--- src/rtl/regfile_pkg.sv ---
// ============================================================================
// Module : regfile_pkg
// Brief  : Shared sizing constants for the general-purpose register file.
// Rev    : 1.0  initial release
// ============================================================================
`default_nettype none

package regfile_pkg;

    localparam int REG_DATA_W    = 32;
    localparam int REG_ADDR_W    = 5;
    localparam int REG_NUM_C     = 32;
    localparam int REG_ZERO_ADDR = 0;

endpackage : regfile_pkg

`default_nettype wire

--- src/rtl/regfile_rport.sv ---
// ============================================================================
// Module : regfile_rport
// Brief  : Combinational read-port priority mux with same-cycle write bypass.
// Rev    : 1.0  initial release
// ============================================================================
`default_nettype none

module regfile_rport
    import regfile_pkg::*;
#(
    parameter int DATA_W = REG_DATA_W,
    parameter int ADDR_W = REG_ADDR_W
) (
    input  logic              rst,
    input  logic              re,
    input  logic [ADDR_W-1:0] raddr,
    input  logic              we,
    input  logic [ADDR_W-1:0] waddr,
    input  logic [DATA_W-1:0] wdata,
    input  logic [DATA_W-1:0] mem_rdata,
    output logic [DATA_W-1:0] rdata
);

    localparam logic [ADDR_W-1:0] C_ZERO_ADDR = ADDR_W'(REG_ZERO_ADDR);

    always_comb begin
        rdata = '0;
        if (rst) begin
            rdata = '0;
        end else if (raddr == C_ZERO_ADDR) begin
            // r0 reads zero even while a write to r0 is being presented
            rdata = '0;
        end else if (!re) begin
            rdata = '0;
        end else if (we && (waddr == raddr)) begin
            rdata = wdata;
        end else begin
            rdata = mem_rdata;
        end
    end

endmodule : regfile_rport

`default_nettype wire

--- src/rtl/regfile.sv ---
// ============================================================================
// Module : regfile
// Brief  : 32x32 register file, two zero-latency read ports, one write port.
// Rev    : 1.0  initial release
// ============================================================================
`default_nettype none

module regfile
    import regfile_pkg::*;
#(
    parameter int DATA_W  = REG_DATA_W,
    parameter int ADDR_W  = REG_ADDR_W,
    parameter int REG_NUM = REG_NUM_C
) (
    input  logic              clk,
    input  logic              rst,
    input  logic              we,
    input  logic [ADDR_W-1:0] waddr,
    input  logic [DATA_W-1:0] wdata,
    input  logic              re1,
    input  logic [ADDR_W-1:0] raddr1,
    output logic [DATA_W-1:0] rdata1,
    input  logic              re2,
    input  logic [ADDR_W-1:0] raddr2,
    output logic [DATA_W-1:0] rdata2
);

    localparam logic [ADDR_W-1:0] C_ZERO_ADDR = ADDR_W'(REG_ZERO_ADDR);

    logic [DATA_W-1:0] r_mem [REG_NUM];
    logic [DATA_W-1:0] w_mem_rd1;
    logic [DATA_W-1:0] w_mem_rd2;

    always_ff @(posedge clk or posedge rst) begin
        if (rst) begin
            for (int i = 0; i < REG_NUM; i++) begin
                r_mem[i] <= '0;
            end
        end else if (we && (waddr != C_ZERO_ADDR)) begin
            r_mem[waddr] <= wdata;
        end
    end

    assign w_mem_rd1 = r_mem[raddr1];
    assign w_mem_rd2 = r_mem[raddr2];

    regfile_rport #(
        .DATA_W (DATA_W),
        .ADDR_W (ADDR_W)
    ) u_rport1 (
        .rst       (rst),
        .re        (re1),
        .raddr     (raddr1),
        .we        (we),
        .waddr     (waddr),
        .wdata     (wdata),
        .mem_rdata (w_mem_rd1),
        .rdata     (rdata1)
    );

    regfile_rport #(
        .DATA_W (DATA_W),
        .ADDR_W (ADDR_W)
    ) u_rport2 (
        .rst       (rst),
        .re        (re2),
        .raddr     (raddr2),
        .we        (we),
        .waddr     (waddr),
        .wdata     (wdata),
        .mem_rdata (w_mem_rd2),
        .rdata     (rdata2)
    );

endmodule : regfile

`default_nettype wire
--- config.mk ---
export PLATFORM = ihp-sg13g2
export DESIGN_NAME = regfile
export DESIGN_NICKNAME = d
export VERILOG_FILES = /design/src/rtl/regfile_pkg.sv /design/src/rtl/regfile_rport.sv /design/src/rtl/regfile.sv
export SDC_FILE = /design/constraint.sdc
export NUM_CORES = 2
export LEC_CHECK = 0
export BUFFER_PORTS_ARGS = -buffer_cell sg13g2_buf_2
export CORE_ASPECT_RATIO = 0.6
export CORE_UTILIZATION = 46
export DETAILED_ROUTE_END_ITERATION = 8
export HOLD_SLACK_MARGIN = 0.03
export PLACE_DENSITY = 0.66
export SYNTH_ARGS = -nofsm -noshare
export SYNTH_HDL_FRONTEND = slang
export SYNTH_SLANG_ARGS = --single-unit
--- constraint.sdc ---
create_clock -name clk -period 28 [get_ports clk]
set_input_delay 4.2 -clock clk [delete_from_list [all_inputs] [get_ports clk]]
set_output_delay 4.2 -clock clk [all_outputs]
set_load 0.02 [all_outputs]
# Yosys cells after proc, flatten, opt, wreduce, memory -nomap -nowiden

Index checks and enable logic that the tools add are counted.

Flip-flop bits (word level): 1024
Latch bits: 0
Memory bits (writable): 0
Bits in read-only memories: 0
Input port bits: 52
Logic and storage cells: 65
Memories kept: 0

Add/sub/neg operators: 0
Multiply operators: 0
Divide/modulo/power cells: 0
Order comparisons: 4
Equality and inequality tests: 2
Shift operators: 0
Mux-type cells: 17
Bitwise logic cells: 3
Reductions and logical operators: 7

Operators by type and width:

| kind                                                       | number |
|---|---|
| bitwise mux 1024 bit                                       | 1 |
| 2-to-1 mux 32 bit                                          | 13 |
| binary-select mux 32 bit (select 5 bit)                    | 2 |
| demux 32 bit (select 5 bit)                                | 1 |
| greater-or-equal comparator 6 bit, second input constant   | 3 |
| inverter 5 -> 6 bit                                        | 3 |
| equality test 5 bit                                        | 2 |
| zero test 5 bit                                            | 2 |
| less-than comparator 6 x 1 -> 1 bit, second input constant | 1 |
| nonzero test 5 bit                                         | 1 |
| logical AND 1 bit                                          | 4 |

# Depth between registers and ports, before layout

Word-level depth: 8
Gate-level depth with buffers: 10
Gate-level depth less buffers: 6

# Modules after synthesis

A second synthesis with hierarchy kept.

Cells, all modules: 3992
Area, all modules: 105733.2 µm²

By module, submodules not included:

| module        | times used | cells each | area an instance (µm²) |
|---|---|---|---|
| regfile       | 1          | 3738       | 102721.3 |
| regfile_rport | 2          | 127        | 1506.0 |

# Worst setup path before layout

Ideal clock, no wire load.

Path type: in2out
Start point: input raddr2[1]
End point: output rdata2[11]
Arrival time: 5181 ps
Data required time: 23800 ps
Setup slack: 18619 ps
Stages: 8
Path buffers: 4
Path through: buf_4 buf_8 buf_8 buf_8 mux4_1 mux2_1 a221oi_1 o21ai_1

Word-level cells in the longest chain between the ends: 8

Ends and longest elaborated chain:

| element                                              | line                | RTL |
|---|---|---|
| from (decl)                                          | regfile.sv:24       | `input logic [ADDR_W-1:0] raddr2,` |
| inverter 5 -> 6 bit (implied by the code)            | regfile.sv:45       | `assign w_mem_rd2 = r_mem[raddr2];` |
| binary-select mux 32 bit (select 5 bit)              | regfile.sv:45       |  |
| 2-to-1 mux 32 bit (implied by the code) (2 in a row) | regfile.sv:45       |  |
| 2-to-1 mux 32 bit                                    | regfile_rport.sv:35 | `end else if (we && (waddr == raddr)) begin` |
| 2-to-1 mux 32 bit                                    | regfile_rport.sv:33 | `end else if (!re) begin` |
| 2-to-1 mux 32 bit (*)                                | regfile_rport.sv:30 | `end else if (raddr == C_ZERO_ADDR) begin` |
| 2-to-1 mux 32 bit (*)                                | regfile_rport.sv:28 | `if (rst) begin` |
| to (decl)                                            | regfile.sv:25       | `output logic [DATA_W-1:0] rdata2` |

Mark *: on every way between the ends. The rest lies on a longest branch, timed or not. The select of a mux whose other input is x is not followed.

# Worst setup path after layout

Start point: input raddr1[2]
End point: output rdata1[21]

Word-level cells in the longest chain between the ends: 8

Ends and longest elaborated chain:

| element                                              | line                | RTL |
|---|---|---|
| from (decl)                                          | regfile.sv:21       | `input logic [ADDR_W-1:0] raddr1,` |
| inverter 5 -> 6 bit (implied by the code)            | regfile.sv:44       | `assign w_mem_rd1 = r_mem[raddr1];` |
| binary-select mux 32 bit (select 5 bit)              | regfile.sv:44       |  |
| 2-to-1 mux 32 bit (implied by the code) (2 in a row) | regfile.sv:44       |  |
| 2-to-1 mux 32 bit                                    | regfile_rport.sv:35 |  |
| 2-to-1 mux 32 bit                                    | regfile_rport.sv:33 |  |
| 2-to-1 mux 32 bit (*)                                | regfile_rport.sv:30 |  |
| 2-to-1 mux 32 bit (*)                                | regfile_rport.sv:28 |  |
| to (decl)                                            | regfile.sv:22       | `output logic [DATA_W-1:0] rdata1,` |

Marks and branches as above.

==> impl_metrics.json <==
{
  "avgSynthCellArea_sq_um": 25.31,
  "dieHeight_microns": 399.7,
  "vias": 37730,
  "first_pass_iters": 5,
  "r2r_slack_ns": 27.52,
  "synth_nets": 4080,
  "slew_violations": 0,
  "coreArea_sq_mm": 0.2203,
  "placedCellCount": 4364,
  "r2r_end": "r_mem[303]$_DFFE_PP0P_",
  "wl_per_cell_microns": 59.18,
  "hold_class": "flip-flop to flip-flop",
  "finalInstanceArea_sq_mm": 0.1089,
  "cts-resized-gates": 0,
  "worst_pin_slew_ns": 1.220,
  "cp_max_fo": 8,
  "fin_nets": 4591,
  "hold_depth": 1,
  "hpwl_microns": 201000,
  "synth_area_leaders": "dfrbpq_1, mux2_1, mux4_1",
  "drt-total-wl_microns": 268800,
  "outcome": "finished with violations",
  "drv_fanout": 1,
  "drv_cap": 0,
  "final-hold-violation-count": 0,
  "cts_sinks": 992,
  "grt_usage_pct": 13.13,
  "hold_slack_ns": 0.3257,
  "cts_setup_buffers": 0,
  "timing.rr.start": "r_mem[303]$_DFFE_PP0P_",
  "ant_nets": 0,
  "syn_inst": 4028,
  "cp-start-kind": "input port",
  "num_antenna_cells": 0,
  "yosys.cell_types.count": 35,
  "grt_max_degree": 17,
  "rsz0062_at_grt": "false",
  "top_register": "r_mem",
  "drt_iter0_markers": 2662,
  "layout-drive-gt1-share_pct": 6.717,
  "p_per_area_mw_per_mm2": 40.00,
  "gr-total-overflow": 0,
  "yosysTopAreaCellShare_pct": 47.67,
  "largest_reg_flops": 992,
  "yosysSeqAreaShare_pct": 47.67,
  "start_util_pct": 46.27,
  "final_util_pct": 49.44,
  "synth_commonest_cells": "mux2_1, dfrbpq_1, mux4_1",
  "die_w_microns": 642.8,
  "rows": 96,
  "critPathCaptureType": "output port",
  "clk_pin_slew_ns": 0.02,
  "min_from": "r_mem[500]$_DFFE_PP0P_",
  "nWellTaps": 0,
  "finalCritPeriodShare_pct": 42.46,
  "yosys.area.top_type": "dfrbpq_1",
  "period_needed_ns": 11.89,
  "fin_cells": 4541,
  "die_area_sq_mm": 0.2569,
  "reg.largest.list": "r_mem (992)",
  "critPathRequiredTime_ns": 23.80,
  "synth_warnings": 1,
  "slew_headroom_pct": 51.33,
  "crit_type": "input port to output port",
  "violations": "max-fanout violations",
  "drcViolationCount": 0,
  "pre_cts_ws_ns": 16.24,
  "cts_tree": "done",
  "place_congestion": 0.4935,
  "root_buffer": "buf_16",
  "cts_made_buffers": 173,
  "max_freq_mhz": 84.11,
  "via_per_inst": 8.308,
  "min_to": "r_mem[500]$_DFFE_PP0P_",
  "grt_pass1_wl_microns": 372000,
  "io_buffers": 115,
  "setup_viol": 0,
  "grt_antenna_before_repair": 5,
  "timing.final.ws_setup_ns": 16.11,
  "h-tree-depth": 5,
  "num-fill-cells": 11510,
  "synth_most_common_cell": "mux2_1",
  "placed_area_sq_mm": 0.1009,
  "leakage_nw": 7800,
  "synthFlopType": "dfrbpq_1",
  "syn2layout_area_growth_pct": 6.859,
  "r2r_cells": 1,
  "clk_path_buf_depth": 4,
  "grt_pass1_vias": 39790,
  "synth_area_sq_mm": 0.1019,
  "io_pins": 116,
  "arrival_ns": 7.69,
  "fin_tns_setup_ns": 0,
  "cts_hold_buf": 0,
  "skew_ns": 0,
  "peakVddDrop_mv": 0.8478,
  "clk_latency_ns": 0.41,
  "total_power_mw": 4.358,
  "synth_seq_cells": 992
}
==> per-layer routing <==
layer	wire [microns]	global-route usage, %	vias to the layer above
Metal5	1224	0.1686	-
Metal4	8746	0.3504	64
Metal3	142100	25.25	1209
Metal2	116700	26.69	19100
Metal1	-	-	17350
==> how the worst max path moves through the flow <==
stage / start / end / slack, ns
4_1_cts: raddr1[2] / rdata1[21] / 16.23
6_report: raddr1[2] / rdata1[21] / 16.11
5_1_grt: raddr1[2] / rdata1[21] / 15.99
3_3_place_gp: raddr1[2] / rdata1[21] / 16.30
2_1_floorplan: rst / r_mem[0]$_DFFE_PP0P_ / 6.98
3_5_place_dp: raddr1[2] / rdata1[21] / 16.24
==> cell type report <==
class,count,area (sq um),share of cell area [%]
multi-input cells,2495,45810,42.05
inverters,42,232.2,0.2132
repair buffers,835,6269,5.754
flip-flops and latches,992,48600,44.61
clock buffers,177,8029,7.370
==> critical path: stages <==
cell	delay (ns)
buf_2	0.08
buf_1	0.22
buf_1	0.32
buf_1	0.38
buf_1	0.32
buf_1	0.29
buf_1	0.40
buf_1	0.32
mux2_1	0.17
a221oi_1	0.09
a21oi_1	0.19
a22oi_1	0.10
nor4_1	0.30
a21o_1	0.18
buf_2	0.12
==> cell usage in the layout, fill, tap and decap left out, types with 6 or more instances in the layout <==
cell type,count
nand2_1,88
dfrbpq_1,992
buf_16,177
inv_1,40
o21ai_1,120
buf_2,115
nor4_1,40
mux2_1,1214
a221oi_1,96
nor3_1,31
a21o_1,54
nor2_1,122
nor2b_1,27
or2_1,28
a22oi_1,76
xnor2_1,6
a21oi_1,56
and2_1,18
nand3_1,13
mux4_1,392
nand3b_1,21
nand2b_1,70
buf_1,720
==> cell families after synthesis <==
family / Yosys count / share of synthesized area, %
buf+inv: 541 / 7.393
simple gates: 477 / 4.120
flops: 992 / 47.67
mux: 1606 / 36.26
xor+xnor: 10 / 0.1424
compound gates: 402 / 4.415
==> power by group <==
part / total, mW / internal, mW / switching [mW]
Sequential: 2.43 / 2.28 / 0.151
Combinational: 0.536 / 0.322 / 0.214
Clock: 1.39 / 0.920 / 0.465
No activity file was read; power rests on OpenSTA's default activity.
